This design was run with a modified .lib file in place of the original IHP SG13G2 PDK's. Gate delays, capacitances and power were changed (see the excerpt below), so these are not the results of the original IHP SG13G2. The PDK's .lef, .gds and wire RC files are unchanged.

### src/rtl/io_timer_irq_pkg.sv
// io_timer_irq_pkg: register map offsets, CTRL bit positions and shared helpers
package io_timer_irq_pkg;
  localparam logic [31:0] OFF_ID     = 32'h00;
  localparam logic [31:0] OFF_PEND   = 32'h04;
  localparam logic [31:0] OFF_MASK   = 32'h08;
  localparam logic [31:0] OFF_PRESC  = 32'h0C;
  localparam logic [31:0] OFF_USEC   = 32'h10;
  localparam logic [31:0] OFF_TMR    = 32'h20;
  localparam logic [31:0] TMR_STRIDE = 32'h10;
  localparam logic [31:0] TMR_RELOAD = 32'h0;
  localparam logic [31:0] TMR_COUNT  = 32'h4;
  localparam logic [31:0] TMR_CTRL   = 32'h8;
  localparam int CTRL_EN      = 0;
  localparam int CTRL_ONESHOT = 1;
  function automatic int nirq(input int n_tmr, input int n_ext);
    return n_tmr + n_ext;
  endfunction
  function automatic logic [31:0] be_merge(input logic [31:0] old, input logic [31:0] wd, input logic [3:0] be);
    for (int b = 0; b < 4; b++) old[8*b +: 8] = be[b] ? wd[8*b +: 8] : old[8*b +: 8];
    return old;
  endfunction
endpackage

### src/rtl/io_timer_chan.sv
// io_timer_chan: one down-counting timer channel, periodic or one-shot
//  CLK/RESN clock and async active-low reset; tick prescaler strobe
//  reload_we/reload_wd RELOAD write (byte-merged); ctrl_we/ctrl_wd CTRL write {ONESHOT,EN}
//  reload/count/en/oneshot register readback; pend_set one-cycle PEND set strobe
module io_timer_chan
  import io_timer_irq_pkg::*;
(
  input  logic        CLK,
  input  logic        RESN,
  input  logic        tick,
  input  logic        reload_we,
  input  logic [31:0] reload_wd,
  input  logic        ctrl_we,
  input  logic [1:0]  ctrl_wd,
  output logic [31:0] reload,
  output logic [31:0] count,
  output logic        en,
  output logic        oneshot,
  output logic        pend_set
);
  logic [31:0] reload_q, reload_d, count_q, count_d;
  logic en_q, en_d, os_q, os_d;
  always_comb begin
    pend_set = tick & en_q & (count_q == 32'd0);
    reload_d = reload_we ? reload_wd : reload_q;
    // a RELOAD write overrides any tick in the same cycle
    count_d  = reload_we ? reload_wd :
               (tick & en_q) ? (count_q == 32'd0 ? reload_q : count_q - 32'd1) : count_q;
    en_d     = ctrl_we ? ctrl_wd[CTRL_EN] : (pend_set & os_q) ? 1'b0 : en_q;
    os_d     = ctrl_we ? ctrl_wd[CTRL_ONESHOT] : os_q;
  end
  always_ff @(posedge CLK or negedge RESN)
    if (!RESN) begin
      reload_q <= '0;
      count_q  <= '0;
      en_q     <= 1'b0;
      os_q     <= 1'b0;
    end else begin
      reload_q <= reload_d;
      count_q  <= count_d;
      en_q     <= en_d;
      os_q     <= os_d;
    end
  assign reload  = reload_q;
  assign count   = count_q;
  assign en      = en_q;
  assign oneshot = os_q;
endmodule

### src/rtl/io_timer_irq.sv
// io_timer_irq: X-bus timer/interrupt controller with prescaled timers, external IRQs and usec counter
//  CLK/RESN clock and async active-low reset
//  XDREQ/XWR/XRD/XBE/XADDR/XATAI bus request, strobes, byte enables, address, write data
//  XATAO/XDACK registered read data and acknowledge
//  EIRQ async rising-edge external IRQs; XIRQ core IRQ line; IRQID lowest active source
module io_timer_irq
  import io_timer_irq_pkg::*;
#(
  parameter int NTMR  = 4,
  parameter int NEXT  = 4,
  parameter int CLKHZ = 100000000,
  parameter int RWAIT = 1,
  parameter int AW    = 8
) (
  input  logic                          CLK,
  input  logic                          RESN,
  input  logic                          XDREQ,
  input  logic                          XWR,
  input  logic                          XRD,
  input  logic [3:0]                    XBE,
  input  logic [31:0]                   XADDR,
  input  logic [31:0]                   XATAI,
  output logic [31:0]                   XATAO,
  output logic                          XDACK,
  input  logic [(NEXT>0?NEXT:1)-1:0]    EIRQ,
  output logic                          XIRQ,
  output logic [4:0]                    IRQID
);
  localparam int NIRQ      = nirq(NTMR, NEXT);
  localparam int NE        = NEXT > 0 ? NEXT : 1;
  localparam int PRESC_RST = CLKHZ / 1000 - 1;
  localparam int UDIV      = CLKHZ / 1000000 - 1;
  logic [NIRQ-1:0] pend_q, pend_d, mask_q, mask_d, irq_set, w1c;
  logic [31:0] presc_q, presc_d, pcnt_q, pcnt_d, usec_q, usec_d, udiv_q, udiv_d;
  logic [31:0] xatao_q, xatao_d, rdata, off;
  logic [1:0]  wcnt_q, wcnt_d;
  logic        rack_q, rack_d, xirq_q, xirq_d;
  logic [4:0]  irqid_q, irqid_d;
  logic [NE-1:0] sync1_q, sync1_d, sync2_q, sync2_d, sync3_q, sync3_d;
  logic        we, re, busy, tick;
  logic [NTMR-1:0] reload_we, ctrl_we, en_w, os_w, tmr_set;
  logic [31:0] reload_w [NTMR];
  logic [31:0] count_w [NTMR];
  logic [31:0] reload_wd [NTMR];
  logic [1:0]  ctrl_wd [NTMR];
  logic unused;
  assign unused = ^{XADDR[31:AW], XADDR[1:0]};
  always_comb begin
    off  = 32'({XADDR[AW-1:2], 2'b00});
    we   = XDREQ & XWR;
    busy = (wcnt_q != 2'd0) | rack_q;
    // a read already in its wait window is not restarted by a held XDREQ
    re   = XDREQ & XRD & ~XWR & ~busy;
    tick = pcnt_q == 32'd0;
  end
  always_comb begin
    rdata = '0;
    rdata = off == OFF_ID    ? {xirq_q, 2'b00, irqid_q, 8'(NEXT), 8'(NTMR), 8'(CLKHZ / 1000000)} : rdata;
    rdata = off == OFF_PEND  ? 32'(pend_q) : rdata;
    rdata = off == OFF_MASK  ? 32'(mask_q) : rdata;
    rdata = off == OFF_PRESC ? presc_q : rdata;
    rdata = off == OFF_USEC  ? usec_q : rdata;
    for (int n = 0; n < NTMR; n++) begin
      rdata = off == OFF_TMR + TMR_STRIDE * 32'(n) + TMR_RELOAD ? reload_w[n] : rdata;
      rdata = off == OFF_TMR + TMR_STRIDE * 32'(n) + TMR_COUNT  ? count_w[n] : rdata;
      rdata = off == OFF_TMR + TMR_STRIDE * 32'(n) + TMR_CTRL   ? {30'b0, os_w[n], en_w[n]} : rdata;
    end
  end
  always_comb begin
    irq_set = NIRQ'(tmr_set);
    for (int i = 0; i < NEXT; i++) irq_set[NTMR+i] = sync2_q[i] & ~sync3_q[i];
    w1c     = (we && off == OFF_PEND) ? NIRQ'(be_merge(32'b0, XATAI, XBE)) : '0;
    // clearing first, then OR-ing the sets, lets a same-cycle set win over W1C
    pend_d  = (pend_q & ~w1c) | irq_set;
    mask_d  = (we && off == OFF_MASK) ? NIRQ'(be_merge(32'(mask_q), XATAI, XBE)) : mask_q;
    presc_d = (we && off == OFF_PRESC) ? be_merge(presc_q, XATAI, XBE) : presc_q;
    pcnt_d  = (we && off == OFF_PRESC) ? presc_d : tick ? presc_q : pcnt_q - 32'd1;
    udiv_d  = udiv_q == 32'd0 ? 32'(UDIV) : udiv_q - 32'd1;
    usec_d  = udiv_q == 32'd0 ? usec_q + 32'd1 : usec_q;
    xatao_d = re ? rdata : xatao_q;
    wcnt_d  = re ? 2'(RWAIT) : wcnt_q != 2'd0 ? wcnt_q - 2'd1 : wcnt_q;
    rack_d  = wcnt_q == 2'd1;
    xirq_d  = |(pend_q & mask_q);
    irqid_d = '0;
    for (int i = NIRQ - 1; i >= 0; i--) irqid_d = (pend_q[i] & mask_q[i]) ? 5'(i) : irqid_d;
    sync1_d = EIRQ;
    sync2_d = sync1_q;
    sync3_d = sync2_q;
  end
  for (genvar i = 0; i < NTMR; i++) begin : g_tmr
    localparam logic [31:0] BASE = OFF_TMR + TMR_STRIDE * 32'(i);
    assign reload_we[i] = we && off == BASE + TMR_RELOAD;
    assign ctrl_we[i]   = we && off == BASE + TMR_CTRL;
    assign reload_wd[i] = be_merge(reload_w[i], XATAI, XBE);
    assign ctrl_wd[i]   = XBE[0] ? XATAI[1:0] : {os_w[i], en_w[i]};
    io_timer_chan u_chan (
      .CLK       (CLK),
      .RESN      (RESN),
      .tick      (tick),
      .reload_we (reload_we[i]),
      .reload_wd (reload_wd[i]),
      .ctrl_we   (ctrl_we[i]),
      .ctrl_wd   (ctrl_wd[i]),
      .reload    (reload_w[i]),
      .count     (count_w[i]),
      .en        (en_w[i]),
      .oneshot   (os_w[i]),
      .pend_set  (tmr_set[i])
    );
  end
  always_ff @(posedge CLK or negedge RESN)
    if (!RESN) begin
      pend_q  <= '0;
      mask_q  <= '0;
      presc_q <= 32'(PRESC_RST);
      pcnt_q  <= 32'(PRESC_RST);
      usec_q  <= '0;
      udiv_q  <= 32'(UDIV);
      xatao_q <= '0;
      wcnt_q  <= '0;
      rack_q  <= 1'b0;
      xirq_q  <= 1'b0;
      irqid_q <= '0;
      sync1_q <= '0;
      sync2_q <= '0;
      sync3_q <= '0;
    end else begin
      pend_q  <= pend_d;
      mask_q  <= mask_d;
      presc_q <= presc_d;
      pcnt_q  <= pcnt_d;
      usec_q  <= usec_d;
      udiv_q  <= udiv_d;
      xatao_q <= xatao_d;
      wcnt_q  <= wcnt_d;
      rack_q  <= rack_d;
      xirq_q  <= xirq_d;
      irqid_q <= irqid_d;
      sync1_q <= sync1_d;
      sync2_q <= sync2_d;
      sync3_q <= sync3_d;
    end
  // write acknowledge is combinational but forced low while reset is asserted
  assign XDACK = (XDREQ & XWR & RESN) | rack_q;
  assign XATAO = xatao_q;
  assign XIRQ  = xirq_q;
  assign IRQID = irqid_q;
endmodule

### config.mk
export PLATFORM = ihp-sg13g2
export DESIGN_NAME = io_timer_irq
export DESIGN_NICKNAME = d
export VERILOG_FILES = /design/src/rtl/io_timer_irq_pkg.sv /design/src/rtl/io_timer_chan.sv /design/src/rtl/io_timer_irq.sv
export SDC_FILE = /design/constraint.sdc
export NUM_CORES = 1
export LEC_CHECK = 0
export BUFFER_PORTS_ARGS = -buffer_cell sg13g2_buf_2
export CORE_ASPECT_RATIO = 1.1
export CORE_MARGIN = 18
export CORE_UTILIZATION = 55
export CTS_CLUSTER_SIZE = 4
export DETAILED_ROUTE_END_ITERATION = 8
export GPL_TIMING_DRIVEN = 1
export LIB_FILES = /design/modified/sg13g2_stdcell_typ_1p20V_25C.lib
export PLACE_DENSITY = 0.79
export SYNTH_ARGS = -nofsm -noshare
export SYNTH_HDL_FRONTEND = slang
export SYNTH_HIERARCHICAL = 1
export SYNTH_SLANG_ARGS = --single-unit
### constraint.sdc
create_clock -name CLK -period 7.1 [get_ports CLK]
set_clock_uncertainty 0.15 [all_clocks]
set_input_delay 0.71 -clock CLK [delete_from_list [all_inputs] [get_ports CLK]]
set_output_delay 0.71 -clock CLK [all_outputs]
set_load 0.01 [all_outputs]
### ihp-sg13g2_excerpts/config.mk
# From ihp-sg13g2/config.mk (excerpt)
# The design's config.mk overrides what is set with ?=.
export DONT_USE_CELLS += \
sg13g2_lgcp_1 \
sg13g2_sighold \
sg13g2_slgcp_1 \
sg13g2_dfrbp_2
export CORE_MARGIN ?= 17.5
export PLACE_DENSITY ?= 0.65
export MIN_ROUTING_LAYER    ?= Metal2
export MAX_ROUTING_LAYER    ?= Metal5
### ihp-sg13g2_excerpts/tech.lef
# From ihp-sg13g2/lef/sg13g2_tech.lef (excerpt)
LAYER Metal2
  TYPE ROUTING ;
  DIRECTION VERTICAL ;
  PITCH 0.48 ;
  WIDTH 0.20 ;
END Metal2
LAYER Metal3
  TYPE ROUTING ;
  DIRECTION HORIZONTAL ;
  PITCH 0.42 ;
  WIDTH 0.20 ;
END Metal3
LAYER Metal4
  TYPE ROUTING ;
  DIRECTION VERTICAL ;
  PITCH 0.48 ;
  WIDTH 0.20 ;
END Metal4
LAYER Metal5
  TYPE ROUTING ;
  DIRECTION HORIZONTAL ;
  PITCH 0.42 ;
  WIDTH 0.20 ;
END Metal5
# From ihp-sg13g2/lef/sg13g2_stdcell.lef (excerpt)
SITE CoreSite
  CLASS CORE ;
  SIZE 0.48 BY 3.78 ;
END CoreSite
### ihp-sg13g2_excerpts/setRC.tcl
# From ihp-sg13g2/setRC.tcl (excerpt)
# Resistance in kohm and capacitance in pF, per um of wire. Final timing uses extracted values instead.
set_layer_rc -layer Metal2 -resistance 2.53519E-03 -capacitance 1.69121E-04
set_layer_rc -layer Metal3 -resistance 1.54329E-03 -capacitance 1.82832E-04
set_layer_rc -layer Metal4 -resistance 6.31424E-04 -capacitance 1.66454E-04
set_layer_rc -layer Metal5 -resistance 6.84051E-04 -capacitance 8.57431E-05
set_wire_rc -signal -resistance 2.07259E-03 -capacitance 1.73072E-04
set_wire_rc -clock -resistance 2.48603E-03 -capacitance 1.44812E-04
### ihp-sg13g2_excerpts/modified/cells.lib
/* modified .lib: these are not the original PDK's values */
/* An excerpt, not the whole library; the values are the modified ones that the flow read. Cells:
   for some kinds of gate, the type with the most instances after synthesis. Some cells of the worst
   setup path after synthesis are included. Some of that path's arcs have their delay table, with
   only the index points near the path's slews and loads. Where several tables fit an arc's edges,
   the slowest sets its delay; tables that set no delay on this path are left out. Further tables
   are examples, with their first few index points only. Other cells, attributes and tables are
   omitted. */
/* /design/modified/sg13g2_stdcell_typ_1p20V_25C.lib (modified) */
library (sg13g2_stdcell_typ_1p20V_25C) {
  delay_model : table_lookup;
  capacitive_load_unit (1,pf);
  leakage_power_unit : "1pW";
  time_unit : "1ns";
  voltage_unit : "1V";
  input_threshold_pct_fall : 50;
  input_threshold_pct_rise : 50;
  nom_voltage : 1.2;
  output_threshold_pct_fall : 50;
  output_threshold_pct_rise : 50;
  slew_lower_threshold_pct_fall : 20;
  slew_lower_threshold_pct_rise : 20;
  slew_upper_threshold_pct_fall : 80;
  slew_upper_threshold_pct_rise : 80;
  power_lut_template (POWER_7x7ds1) {
    variable_1 : input_transition_time;
    variable_2 : total_output_net_capacitance;
  }
  lu_table_template (TIMING_DELAY_7x7ds1) {
    variable_1 : input_net_transition;
    variable_2 : total_output_net_capacitance;
  }
  power_lut_template (passive_POWER_7x1ds1) {
    variable_1 : input_transition_time;
  }
  cell (sg13g2_a22oi_1) {
    area : 10.8486;
    cell_leakage_power : 205.52;
    pin (Y) {
      direction : "output";
      function : "!((A1*A2)+(B1*B2))";
      max_capacitance : 0.3;
      timing () {
        related_pin : "A1";
        timing_sense : negative_unate;
        timing_type : combinational;
        cell_rise (TIMING_DELAY_7x7ds1) {
          index_1 ("0.0186, 0.0966");
          index_2 ("0.001, 0.0234");
          values ( \
            "0.0346082, 0.118752", \
            "0.0524979, 0.140068" \
          );
        }
      }
    }
    pin (A1) {
      direction : "input";
      capacitance : 0.00428298;
      rise_capacitance : 0.00425119;
      fall_capacitance : 0.00431478;
    }
    pin (A2) {
      direction : "input";
      capacitance : 0.00427205;
      rise_capacitance : 0.00434294;
      fall_capacitance : 0.00420118;
    }
    pin (B1) {
      direction : "input";
      capacitance : 0.00419226;
      rise_capacitance : 0.00438157;
      fall_capacitance : 0.00400297;
    }
    pin (B2) {
      direction : "input";
      capacitance : 0.00416124;
      rise_capacitance : 0.00424873;
      fall_capacitance : 0.00407376;
    }
  }
  cell (sg13g2_and2_1) {
    area : 9.072;
    cell_leakage_power : 145.867;
    pin (X) {
      direction : "output";
      function : "(A*B)";
      max_capacitance : 0.3;
      timing () {
        related_pin : "A";
        timing_sense : positive_unate;
        timing_type : combinational;
        cell_rise (TIMING_DELAY_7x7ds1) {
          index_1 ("0.0186, 0.0966");
          index_2 ("0.001, 0.0234, 0.039");
          values ( \
            "0.0543639, 0.110767, 0.146604", \
            "0.0807595, 0.137961, 0.173735" \
          );
        }
      }
    }
    pin (A) {
      direction : "input";
      capacitance : 0.00287309;
      rise_capacitance : 0.00287514;
      fall_capacitance : 0.00287104;
    }
    pin (B) {
      direction : "input";
      capacitance : 0.00286582;
      rise_capacitance : 0.00292613;
      fall_capacitance : 0.0028055;
    }
  }
  cell (sg13g2_buf_1) {
    area : 7.2576;
    cell_leakage_power : 123.555;
    pin (X) {
      direction : "output";
      function : "A";
      max_capacitance : 0.3;
      timing () {
        related_pin : "A";
        timing_sense : positive_unate;
        timing_type : combinational;
        cell_fall (TIMING_DELAY_7x7ds1) {
          index_1 ("0.0186, 0.0966");
          index_2 ("0.001, 0.0234, 0.039");
          values ( \
            "0.0374158, 0.0766026, 0.10137", \
            "0.0606917, 0.100917, 0.12573" \
          );
        }
      }
    }
    pin (A) {
      direction : "input";
      capacitance : 0.00346299;
      rise_capacitance : 0.00350788;
      fall_capacitance : 0.0034181;
    }
  }
  cell (sg13g2_dfrbpq_1) {
    area : 48.9888;
    cell_leakage_power : 561.568;
    pin (Q) {
      direction : "output";
      function : "IQ";
      max_capacitance : 0.3;
      timing () {
        related_pin : "CLK";
        timing_sense : non_unate;
        timing_type : rising_edge;
        cell_rise (TIMING_DELAY_7x7ds1) {
          index_1 ("0.0186, 0.0966, 0.174");
          index_2 ("0.001, 0.0234, 0.039");
          values ( \
            "0.167254, 0.237065, 0.283413", \
            "0.207455, 0.277881, 0.324353", \
            "0.234921, 0.305218, 0.351678" \
          );
        }
      }
    }
    pin (CLK) {
      direction : "input";
      capacitance : 0.00401604;
      rise_capacitance : 0.00430556;
      fall_capacitance : 0.00367826;
      internal_power () {
        rise_power (passive_POWER_7x1ds1) {
          index_1 ("0.0186, 0.0966");
          values ( \
            "0.013698, 0.013219" \
          );
        }
      }
    }
    pin (D) {
      direction : "input";
      capacitance : 0.00205845;
      rise_capacitance : 0.00204382;
      fall_capacitance : 0.00207309;
    }
    pin (RESET_B) {
      direction : "input";
      capacitance : 0.00737566;
      rise_capacitance : 0.00739006;
      fall_capacitance : 0.00736365;
    }
    ff (IQ,IQN) {
      clear : "RESET_B'";
      clocked_on : "CLK";
      next_state : "D";
    }
  }
  cell (sg13g2_inv_1) {
    area : 5.4432;
    cell_leakage_power : 85.6844;
    pin (Y) {
      direction : "output";
      function : "!(A)";
      max_capacitance : 0.3;
      timing () {
        related_pin : "A";
        timing_sense : negative_unate;
        timing_type : combinational;
        cell_rise (TIMING_DELAY_7x7ds1) {
          index_1 ("0.0186, 0.0966, 0.174");
          index_2 ("0.001, 0.0234");
          values ( \
            "0.0197421, 0.081501", \
            "0.0382401, 0.122284", \
            "0.0474809, 0.154589" \
          );
        }
      }
    }
    pin (A) {
      direction : "input";
      capacitance : 0.00344094;
      rise_capacitance : 0.00350304;
      fall_capacitance : 0.00337885;
    }
  }
  cell (sg13g2_mux2_1) {
    area : 18.144;
    cell_leakage_power : 307.924;
    pin (X) {
      direction : "output";
      function : "(!S*A0)+(S*A1)";
      max_capacitance : 0.3;
      timing () {
        related_pin : "S";
        timing_sense : negative_unate;
        timing_type : combinational;
        when : "(A0 * !A1)";
        cell_fall (TIMING_DELAY_7x7ds1) {
          index_1 ("0.0186, 0.0966, 0.174");
          index_2 ("0.001, 0.0234");
          values ( \
            "0.0970249, 0.143279", \
            "0.120394, 0.166598", \
            "0.135286, 0.181407" \
          );
        }
      }
      internal_power () {
        related_pin : "S";
        rise_power (POWER_7x7ds1) {
          index_1 ("0.0186, 0.0966, 0.174");
          index_2 ("0.001, 0.0234, 0.039");
          values ( \
            "0.00962138, 0.0100248, 0.010054", \
            "0.00952456, 0.00990753, 0.00996944", \
            "0.00949148, 0.00979941, 0.00986471" \
          );
        }
      }
    }
    pin (A0) {
      direction : "input";
      capacitance : 0.00289177;
      rise_capacitance : 0.00293593;
      fall_capacitance : 0.0028476;
    }
    pin (A1) {
      direction : "input";
      capacitance : 0.00299999;
      rise_capacitance : 0.00304398;
      fall_capacitance : 0.00295601;
    }
    pin (S) {
      direction : "input";
      capacitance : 0.00525232;
      rise_capacitance : 0.00530045;
      fall_capacitance : 0.00520419;
    }
  }
  cell (sg13g2_nand2_1) {
    area : 7.2576;
    cell_leakage_power : 120.243;
    pin (Y) {
      direction : "output";
      function : "!(A*B)";
      max_capacitance : 0.3;
      timing () {
        related_pin : "A";
        timing_sense : negative_unate;
        timing_type : combinational;
        cell_rise (TIMING_DELAY_7x7ds1) {
          index_1 ("0.0186, 0.0966, 0.174");
          index_2 ("0.001, 0.0234");
          values ( \
            "0.0243083, 0.0929405", \
            "0.046765, 0.138579", \
            "0.0579719, 0.17474" \
          );
        }
      }
    }
    pin (A) {
      direction : "input";
      capacitance : 0.0034054;
      rise_capacitance : 0.00345462;
      fall_capacitance : 0.00335618;
    }
    pin (B) {
      direction : "input";
      capacitance : 0.00351418;
      rise_capacitance : 0.00365332;
      fall_capacitance : 0.00337504;
    }
  }
  cell (sg13g2_nor2_1) {
    area : 7.2576;
    cell_leakage_power : 123.556;
    pin (Y) {
      direction : "output";
      function : "!(A+B)";
      max_capacitance : 0.3;
    }
    pin (A) {
      direction : "input";
      capacitance : 0.00440899;
      rise_capacitance : 0.00436766;
      fall_capacitance : 0.00445031;
    }
    pin (B) {
      direction : "input";
      capacitance : 0.00423264;
      rise_capacitance : 0.00433952;
      fall_capacitance : 0.00412574;
    }
  }
  cell (sg13g2_nor2b_1) {
    area : 9.072;
    pin (Y) {
      direction : "output";
      function : "!(A+!B_N)";
      max_capacitance : 0.3;
      timing () {
        related_pin : "B_N";
        timing_sense : positive_unate;
        timing_type : combinational;
        cell_rise (TIMING_DELAY_7x7ds1) {
          index_1 ("0.0966, 0.174, 0.3294");
          index_2 ("0.001, 0.0234, 0.039");
          values ( \
            "0.114918, 0.258314, 0.356491", \
            "0.138418, 0.282011, 0.380153", \
            "0.171849, 0.31631, 0.414681" \
          );
        }
      }
    }
    pin (A) {
      direction : "input";
      capacitance : 0.00423905;
      rise_capacitance : 0.0043462;
      fall_capacitance : 0.00413189;
    }
    pin (B_N) {
      direction : "input";
      capacitance : 0.0032856;
      rise_capacitance : 0.00332939;
      fall_capacitance : 0.00324182;
    }
  }
  cell (sg13g2_nor4_1) {
    area : 10.8864;
    pin (Y) {
      direction : "output";
      function : "!(A+B+C+D)";
      max_capacitance : 0.3;
      timing () {
        related_pin : "C";
        timing_sense : negative_unate;
        timing_type : combinational;
        cell_rise (TIMING_DELAY_7x7ds1) {
          index_1 ("0.0186, 0.0966");
          index_2 ("0.001, 0.0234");
          values ( \
            "0.106418, 0.397357", \
            "0.132507, 0.425522" \
          );
        }
      }
    }
    pin (A) {
      direction : "input";
      capacitance : 0.00433079;
      rise_capacitance : 0.00428098;
      fall_capacitance : 0.00438058;
    }
    pin (B) {
      direction : "input";
      capacitance : 0.00435435;
      rise_capacitance : 0.00434111;
      fall_capacitance : 0.00436757;
    }
    pin (C) {
      direction : "input";
      capacitance : 0.00430988;
      rise_capacitance : 0.00432995;
      fall_capacitance : 0.0042898;
    }
    pin (D) {
      direction : "input";
      capacitance : 0.00410726;
      rise_capacitance : 0.00424047;
      fall_capacitance : 0.00397406;
    }
  }
  cell (sg13g2_o21ai_1) {
    area : 9.072;
    cell_leakage_power : 195.026;
    pin (Y) {
      direction : "output";
      function : "!((A1+A2)*B1)";
      max_capacitance : 0.3;
      timing () {
        related_pin : "A1";
        timing_sense : negative_unate;
        timing_type : combinational;
        cell_rise (TIMING_DELAY_7x7ds1) {
          index_1 ("0.0186, 0.0966");
          index_2 ("0.001, 0.0234");
          values ( \
            "0.0621626, 0.207973", \
            "0.0886739, 0.23811" \
          );
        }
      }
      internal_power () {
        related_pin : "B1";
        rise_power (POWER_7x7ds1) {
          index_1 ("0.0186, 0.0966");
          index_2 ("0.001, 0.0234");
          values ( \
            "0.00248564, 0.00323941", \
            "0.00226054, 0.00289299" \
          );
        }
      }
    }
    pin (A1) {
      direction : "input";
      capacitance : 0.00509104;
      rise_capacitance : 0.00523091;
      fall_capacitance : 0.00495117;
    }
    pin (A2) {
      direction : "input";
      capacitance : 0.00504431;
      rise_capacitance : 0.00532659;
      fall_capacitance : 0.00476203;
    }
    pin (B1) {
      direction : "input";
      capacitance : 0.00484654;
      rise_capacitance : 0.00498243;
      fall_capacitance : 0.00471066;
    }
  }
  cell (sg13g2_or2_1) {
    area : 9.072;
    cell_leakage_power : 132.129;
    pin (X) {
      direction : "output";
      function : "(A+B)";
      max_capacitance : 0.3;
      timing () {
        related_pin : "A";
        timing_sense : positive_unate;
        timing_type : combinational;
        cell_fall (TIMING_DELAY_7x7ds1) {
          index_1 ("0.0186, 0.0966");
          index_2 ("0.001, 0.0234, 0.039");
          values ( \
            "0.102928, 0.174687, 0.214678", \
            "0.135518, 0.208189, 0.248216" \
          );
        }
      }
    }
    pin (A) {
      direction : "input";
      capacitance : 0.00264156;
      rise_capacitance : 0.00263145;
      fall_capacitance : 0.00265166;
    }
    pin (B) {
      direction : "input";
      capacitance : 0.00245792;
      rise_capacitance : 0.00251339;
      fall_capacitance : 0.00240244;
    }
  }
  cell (sg13g2_tielo) {
    area : 7.2576;
    cell_leakage_power : 98.3416;
    pin (L_LO) {
      direction : "output";
      function : "0";
    }
  }
  cell (sg13g2_xnor2_1) {
    area : 14.5152;
    cell_leakage_power : 220.087;
    pin (Y) {
      direction : "output";
      function : "!(A^B)";
      max_capacitance : 0.3;
      timing () {
        related_pin : "A";
        timing_sense : non_unate;
        timing_type : combinational;
        cell_rise (TIMING_DELAY_7x7ds1) {
          index_1 ("0.0186, 0.0966");
          index_2 ("0.001, 0.0234");
          values ( \
            "0.0652753, 0.223698", \
            "0.0983254, 0.2623" \
          );
        }
      }
    }
    pin (A) {
      direction : "input";
      capacitance : 0.00562179;
      rise_capacitance : 0.00565498;
      fall_capacitance : 0.0055886;
    }
    pin (B) {
      direction : "input";
      capacitance : 0.00508831;
      rise_capacitance : 0.00510961;
      fall_capacitance : 0.00506701;
    }
  }
}
The following results are with the modified .lib, not the original.
Word-level counts from Yosys, hierarchy flattened
Index checks and enable logic that the tools add are counted.
{"block": "totals", "reg_bits": 459, "in_bits": 77, "output_inout_bits": 39, "word_cells": 215}
{"block": "op_classes", "add_sub_neg": 8, "eq_ne": 21, "n_mux": 77, "bitwise": 41, "n_reduce_logical": 38}
{"operator": "2-to-1 mux 32 bit", "count": 33}
{"operator": "zero test 32 bit", "count": 7}
{"operator": "subtractor 32 x 1 -> 32 bit (second input constant)", "count": 6}
{"operator": "2-to-1 mux 8 bit", "count": 22}
{"operator": "== test 6 x 4 -> 1 bit (second input constant)", "count": 6}
{"operator": "== test 6 x 5 -> 1 bit (second input constant)", "count": 6}
{"operator": "adder 32 x 1 -> 32 bit (second input constant)", "count": 1}
{"operator": "AND 1 bit", "count": 29}
{"operator": "2-to-1 mux 3 bit", "count": 8}
{"operator": "nonzero test 2 bit", "count": 10}
{"operator": "AND reduction 2 bit", "count": 9}
{"operator": "AND 8 bit", "count": 2}
{"operator": "== test 6 x 2 -> 1 bit (second input constant)", "count": 2}
{"operator": "2-to-1 mux 1 bit", "count": 12}
{"operator": "logical AND 1 bit", "count": 11}
{"operator": "!= test 2 bit (second input constant)", "count": 4}
{"operator": "inverter 8 bit", "count": 1}
{"operator": "OR 8 bit", "count": 1}
{"operator": "OR reduction 8 bit", "count": 1}
{"operator": "== test 6 x 1 -> 1 bit (second input constant)", "count": 1}
{"operator": "== test 6 x 3 -> 1 bit (second input constant)", "count": 1}
{"operator": "inverter 1 bit", "count": 6}
{"operator": "2-to-1 mux 2 bit", "count": 2}
{"operator": "== test 2 x 1 -> 1 bit (second input constant)", "count": 1}
{"operator": "other kinds (2)", "count": 3}

Logic depth before layout (Yosys ltp)
{"block": "depth", "depth_word": 18, "ltp_mapped": 13, "mapped_depth_nobuf": 9}

By module
The synthesis kept the hierarchy.
{"mod": "io_timer_chan", "instances": 4, "cells_each": 332, "area_each_um2": 5984.6}
{"mod": "io_timer_irq", "instances": 1, "cells_each": 1548, "area_each_um2": 22288.7}

Least setup slack after synthesis
No wires, ideal clock.
{"block": "synth_path", "kind": "input -> register", "from": "in XADDR[5]", "to": "reg g_tmr[2].u_chan.reload_q[11]", "t_arrival_ps": 2288, "required_ps": 6823, "setup_slack_ps": 4535, "path_stages": 12, "path_buffers": 8, "cell_sequence": "buf_1 > or2_1 > buf_1 > buf_1 > nor4_1 > buf_1 > buf_1 > nor2b_1 > buf_1 > buf_1 > buf_1 > mux2_1"}
{"block": "synth_via", "elab_chain_len": 2}
{"element": "from (decl)", "line_no": "io_timer_irq.sv:21", "text": "input logic [31:0] XADDR,"}
{"element": "== test 6 x 5 -> 1 bit", "line_no": "io_timer_irq.sv:92", "text": "assign reload_we[i] = we && off == BASE + TMR_RELOAD;"}
{"element": "logical AND 1 bit", "line_no": "io_timer_irq.sv:92"}
{"element": "named net reload_we[2]", "line_no": "io_timer_irq.sv:41", "text": "logic [NTMR-1:0] reload_we, ctrl_we, en_w, os_w, tmr_set;"}
{"element": "to (signal assigned)", "line_no": "io_timer_chan.sv:39", "text": "reload_q <= reload_d;"}
{"element": "to (decl)", "line_no": "io_timer_chan.sv:21", "text": "logic [31:0] reload_q, reload_d, count_q, count_d;"}
The timed path passes the listed nets, and every way through them passes these cells.
A chain may end at the register's enable or synchronous reset.

Worst setup path after layout
{"block": "layout_path", "from": "reg pcnt_q[0]", "to": "reg g_tmr[2].u_chan.count_q[28]"}
{"block": "layout_via", "elab_chain_len": 3}
{"element": "from (decl)", "line_no": "io_timer_irq.sv:34", "text": "logic [31:0] presc_q, presc_d, pcnt_q, pcnt_d, usec_q, usec_d, udiv_q, udiv_d;"}
{"element": "from (signal assigned)", "line_no": "io_timer_irq.sv:116", "text": "pcnt_q <= 32'(PRESC_RST);"}
{"element": "from (signal assigned)", "line_no": "io_timer_irq.sv:131", "text": "pcnt_q <= pcnt_d;"}
{"element": "zero test 32 bit", "line_no": "io_timer_irq.sv:54", "text": "tick = pcnt_q == 32'd0;"}
{"element": "named net tick", "line_no": "io_timer_irq.sv:40", "text": "logic we, re, busy, tick;"}
{"element": "AND 1 bit", "line_no": "io_timer_chan.sv:28", "text": "(tick & en_q) ? (count_q == 32'd0 ? reload_q : count_q - 32'd1) : count_q;"}
{"element": "nonzero test 2 bit (no line)"}
{"element": "to (signal assigned)", "line_no": "io_timer_chan.sv:40", "text": "count_q <= count_d;"}
{"element": "to (decl)", "line_no": "io_timer_chan.sv:21"}
The timed path passes the listed nets, and every way through them passes these cells.

Cells and area after synthesis, for the excerpt's cell types
{"cell_type": "dfrbpq_1", "count": 459, "total_area_um2": 22485.9}
{"cell_type": "o21ai_1", "count": 449, "total_area_um2": 4073.3}
{"cell_type": "a22oi_1", "count": 241, "total_area_um2": 2614.5}
{"cell_type": "inv_1", "count": 226, "total_area_um2": 1230.2}
{"cell_type": "nand2_1", "count": 203, "total_area_um2": 1473.3}
{"cell_type": "nor2_1", "count": 194, "total_area_um2": 1408.0}
{"cell_type": "buf_1", "count": 175, "total_area_um2": 1270.1}
{"cell_type": "mux2_1", "count": 164, "total_area_um2": 2975.6}
{"cell_type": "xnor2_1", "count": 103, "total_area_um2": 1495.1}
{"cell_type": "nor2b_1", "count": 54, "total_area_um2": 489.9}
{"cell_type": "nor4_1", "count": 44, "total_area_um2": 479.0}
{"cell_type": "and2_1", "count": 40, "total_area_um2": 362.9}
{"cell_type": "or2_1", "count": 37, "total_area_um2": 335.7}
{"cell_type": "tielo", "count": 1, "total_area_um2": 7.3}
{"cell_type": "other types (19)", "count": 486, "total_area_um2": 5526.7}
{"cell_type": "all cells", "count": 2876, "total_area_um2": 46227.2}

Worst setup path after synthesis, arc by arc
No wires, ideal clock.
{"block": "synth_launch", "kind": "input -> register", "port_arrival_ns": 0.7100}
{"cell_type": "buf_1", "pins": "A -> X", "edge_in_out": "fall -> fall", "in_slew_ns": 0.0000, "fanout": 10, "output_load_pF": 0.0345, "cell_delay_ns": 0.0885}
{"cell_type": "or2_1", "pins": "A -> X", "edge_in_out": "fall -> fall", "in_slew_ns": 0.0801, "fanout": 1, "output_load_pF": 0.0034, "cell_delay_ns": 0.1365}
{"cell_type": "buf_1", "pins": "A -> X", "edge_in_out": "fall -> fall", "in_slew_ns": 0.0331, "fanout": 3, "output_load_pF": 0.0120, "cell_delay_ns": 0.0611}
{"cell_type": "buf_1", "pins": "A -> X", "edge_in_out": "fall -> fall", "in_slew_ns": 0.0332, "fanout": 10, "output_load_pF": 0.0389, "cell_delay_ns": 0.1058}
{"cell_type": "nor4_1", "pins": "C -> Y", "edge_in_out": "fall -> rise", "in_slew_ns": 0.0895, "fanout": 1, "output_load_pF": 0.0035, "cell_delay_ns": 0.1629}
{"cell_type": "buf_1", "pins": "A -> X", "edge_in_out": "rise -> rise", "in_slew_ns": 0.1392, "fanout": 9, "output_load_pF": 0.0343, "cell_delay_ns": 0.1360}
{"cell_type": "buf_1", "pins": "A -> X", "edge_in_out": "rise -> rise", "in_slew_ns": 0.1052, "fanout": 10, "output_load_pF": 0.0416, "cell_delay_ns": 0.1437}
{"cell_type": "nor2b_1", "pins": "B_N -> Y", "edge_in_out": "rise -> rise", "in_slew_ns": 0.1257, "fanout": 2, "output_load_pF": 0.0079, "cell_delay_ns": 0.1678}
{"cell_type": "buf_1", "pins": "A -> X", "edge_in_out": "rise -> rise", "in_slew_ns": 0.1247, "fanout": 10, "output_load_pF": 0.0368, "cell_delay_ns": 0.1381}
{"cell_type": "buf_1", "pins": "A -> X", "edge_in_out": "rise -> rise", "in_slew_ns": 0.1122, "fanout": 10, "output_load_pF": 0.0392, "cell_delay_ns": 0.1404}
{"cell_type": "buf_1", "pins": "A -> X", "edge_in_out": "rise -> rise", "in_slew_ns": 0.1190, "fanout": 10, "output_load_pF": 0.0505, "cell_delay_ns": 0.1642}
{"cell_type": "mux2_1", "pins": "S -> X", "edge_in_out": "rise -> fall", "in_slew_ns": 0.1515, "fanout": 1, "output_load_pF": 0.0021, "cell_delay_ns": 0.1332}
{"block": "synth_capture", "t_arrival_ns": 2.2880, "required_ns": 6.8226, "setup_slack_ns": 4.5346}

The following results are with the modified .lib, not the original.
==> impl_metrics.csv <==
group,metric,value,unit
status,status,"complete, but fails checks",
status,violations,"fanout limit",
pwr,p_leak,3.42,uW
sta,drv_fanout,1,
placement,portBuffers,87,
job,cap_violations,0,
critical_path,critPathMaxStageDelay,610,ps
global_routing,gr-total-overflow,0,
critical_path,worst_setup_path_start_kind,"flop",
cells_and_area,final_area,0.0557,mm2
sta,period_needed,4170,ps
sta,rsz0062_at_grt,"no",
critical_path,ff2ff_path_depth,12,
global_routing,grt_max_degree,17,
clocking,cts_tree,"built",
yosys,synth.area.top_cells,"dfrbpq_1 49%, o21ai_1 8.8%, mux2_1 6.4%, a22oi_1 5.7%, xnor2_1 3.2%",
global_routing,antenna_found_initial,0,
critical_path,reg2reg_slack,2930,ps
clocking,post_cts_resize_count,0,
clocking,cts-root-buf,"buf_16",
placement,dpl.hpwl,92400,um
placement,place_area,0.0476,mm2
yosys,postSynthAreaPerCell,16.1,um2
floorplanning,die_area,0.106,mm2
yosys,synth_cell_types,33,
clocking,path_clk_slew,20,ps
sta,finalHoldViolCount,0,
cells_and_area,drive_gt1_share,8.64,%
route,postRouteAntennaNets,0,
route,dr.pass1.iters,5,
cells_and_area,area.sequential,0.0225,mm2
sta,drv_slew,0,
critical_path,critPathCaptureType,"flop",
cells_and_area,syn2layout_area_growth,20.4,%
floorplanning,nWellTaps,0,
yosys,ys_ff_latch,459,
clocking,insertion_delay,310,ps
clocking,cts_setup_buffers,0,
yosys,syn_area,0.0462,mm2
floorplanning,die_y,340,um
floorplanning,die_w,312,um
yosys,yosysWarnings,7,
yosys,yosysTopAreaCell,"dfrbpq_1",
clocking,htree_levels,5,
worst_hold_path,hp-class,"flop to flop",
global_routing,grt_pass1_vias,24100,
critical_path,crit_path_top_delay_cell,"nor2b_1",
route,via_count,25300,
yosys,postSynthCellCount,2876,
route,wl_per_cell,38.5,um
floorplanning,core,0.0835,mm2
sta,slew_headroom,51.2,%
sta,timing.final.crit_share,58.7,%
critical_path,worstSetupPathType,"flop to flop",
route,initialDrtViolationCount,2532,
cells_and_area,antenna_cells,0,
sta,timing.fmax,0.240,GHz
clocking,holdBufCountCts,0,
sta,whs,60.7,ps
critical_path,arrival,4180,ps
route,drt-total-wl,124000,um
worst_hold_path,worstHoldEndpoint,"sync2_q[3]$_DFF_PN0_",
floorplanning,num_rows,80,
placement,gp_congestion,0.573,
critical_path,regToRegEndpoint,"g_tmr[2].u_chan/count[28]$_DFFE_PN0P_",
yosys,synth_top_cell_area_share,48.6,%
critical_path,crit_path_frequent_cell,"buf_1",
cells_and_area,fillers,3596,
global_routing,grt.total_usage,14.9,%
floorplanning,ios,116,
clocking,numClockSinks,459,
critical_path,critical_path.max_fanout,8,
worst_hold_path,min_from,"sync1_q[3]$_DFF_PN0_",
critical_path,crit-reg2reg-launch,"pcnt_q[0]$_DFF_PN1_",
global_routing,grt_pass1_wl,184000,um
clocking,cts-buffers-inserted,164,
cells_and_area,multi_input_area,0.0212,mm2
clocking,cts_buffer_depth,4,
cells_and_area,final_nets,3294,
sta,tightest_slew,1220,ps
sta,setup_tns,0,ps
floorplanning,start_util,55.4,%
pwr,p_per_area,199,mW/mm2
yosys,seq_area_frac_synth,48.6,%
sta,setup-violations-final,0,
route,drc,0,
critical_path,cp_cell_sequence,"nand4_1 > nor4_2 > nand3_1 > nor2b_1 > nand2_1 > nor2_1 > buf_1 > buf_1 > buf_1 > nand2_1 > o21ai_1 > nand3_1",
pwr,vdd_ir_drop_max,4.86,mV
critical_path,crit_required,7110,ps
worst_hold_path,min_path_cells,0,
route,viasPerCell,7.84,
==> worst max path at each step <==
stage	from	to	slack [ps]	cells after the start
finish	pcnt_q[0]$_DFF_PN1_	g_tmr[2].u_chan/count[28]$_DFFE_PN0P_	2930	12
global route	pcnt_q[0]$_DFF_PN1_	g_tmr[2].u_chan/count[28]$_DFFE_PN0P_	2580	12
CTS	pcnt_q[0]$_DFF_PN1_	g_tmr[2].u_chan/count[28]$_DFFE_PN0P_	3000	12
detailed placement	pcnt_q[0]$_DFF_PN1_	g_tmr[2].u_chan/count[28]$_DFFE_PN0P_	3150	12
global placement	pcnt_q[0]$_DFF_PN1_	g_tmr[2].u_chan/count[28]$_DFFE_PN0P_	3310	12
floorplan	XADDR[5]	g_tmr[2].u_chan/reload[11]$_DFFE_PN0P_	4530	12
==> layer usage <==
metal	track usage, %	vias to the layer above	share of wire [%]	wire, um
Metal4	4.28	73	15	18800
Metal2	35.8	11900	44	54900
Metal5	0.177	-	0.62	771
Metal1	-	11300	-	-
Metal3	21.1	2059	40	49800
==> worst max-delay path, delay by kind of cell (launching register included) <==
kind | cells | cell delay, ps
AOI/OAI and AO/OA | 1 | 130
DFF | 1 | 250
and+or+nand+nor | 8 | 2900
buffers and inverters | 3 | 590
==> placed cells by master, fill, tap and decap left out, types with 44 or more instances in the layout <==
cell type and count:
inv_1 226, xnor2_1 103, a21oi_1 73, mux2_1 164
o21ai_1 449, buf_16 177, nand2_1 203, nor3_1 68
nor2_1 194, nand3_1 57, dfrbpq_1 459, nor4_1 44
nand2b_1 46, a22oi_1 241, buf_1 266, buf_2 88
nor2b_1 54
==> registers in the layout, indices dropped and copies added (netlist names) <==
register / count
IRQID: 3
XATAO: 32
XIRQ: 1
g_tmr.u_chan/count: 128
g_tmr.u_chan/en: 4
g_tmr.u_chan/oneshot: 4
g_tmr.u_chan/reload: 128
mask_q: 8
pcnt_q: 32
pend_q: 8
presc_q: 32
rack_q: 1
sync1_q: 4
sync2_q: 4
sync3_q: 4
udiv_q: 32
usec_q: 32
wcnt_q: 2
==> final cells by class <==
cell class              instances  area share, %
flip-flops and latches        459           40.4
inverters                     226           2.21
multi-input cells            2011           38.1
clock buffers                 178           14.4
tie cells                       2         0.0261
repair buffers                353           4.88
==> through the flow <==
stage               std cells  setup slack [ps]  utilization, %  power (uW)
floorplan                2877              4530               -        5110
CTS                      3229              3000            66.7       11100
detailed placement       3051              3150            57.1        5360
global route             3229              2580            66.7       11300
finish                   3229              2930            66.7       11100
global placement         3051              3310            57.1        5330
==> cells by family (layout without fill, tap and decap cells) <==
logic type             after synthesis  after routing  synth area share, %
AND/OR/NAND/NOR                    881            881                 17.2
AO/OA/AOI/OAI                      838            838                 18.1
flip-flops                         459            459                 48.6
buffers and inverters              405            757                 5.52
multiplexers                       165            165                 6.52
XOR/XNOR                           127            127                 3.99
other                                1              2               0.0157
==> where the power goes <==
part / internal [uW] / switching, uW
Sequential: 4600 / 148
Combinational: 256 / 363
Clock: 4070 / 1670
==> synth_stat cells (all sizes together) <==
| library cell | instances |
|---|---|
| dfrbpq | 459 |
| o21ai | 449 |
| a22oi | 241 |
| inv | 226 |
| nand2 | 204 |
| nor2 | 194 |
| buf | 179 |
| mux2 | 164 |
| xnor2 | 103 |
| a21oi | 73 |
| nor3 | 73 |
| nand3 | 57 |
| nor2b | 54 |
| nor4 | 52 |
| nand2b | 46 |
| nand4 | 43 |
| a221oi | 42 |
| and2 | 40 |
| or2 | 37 |
| a21o | 33 |
| and4 | 28 |
| xor2 | 24 |
| or4 | 18 |
| and3 | 15 |
| or3 | 13 |
| nand3b | 7 |
| mux4 | 1 |
| tielo | 1 |
Power figures use the tool's default switching activity.
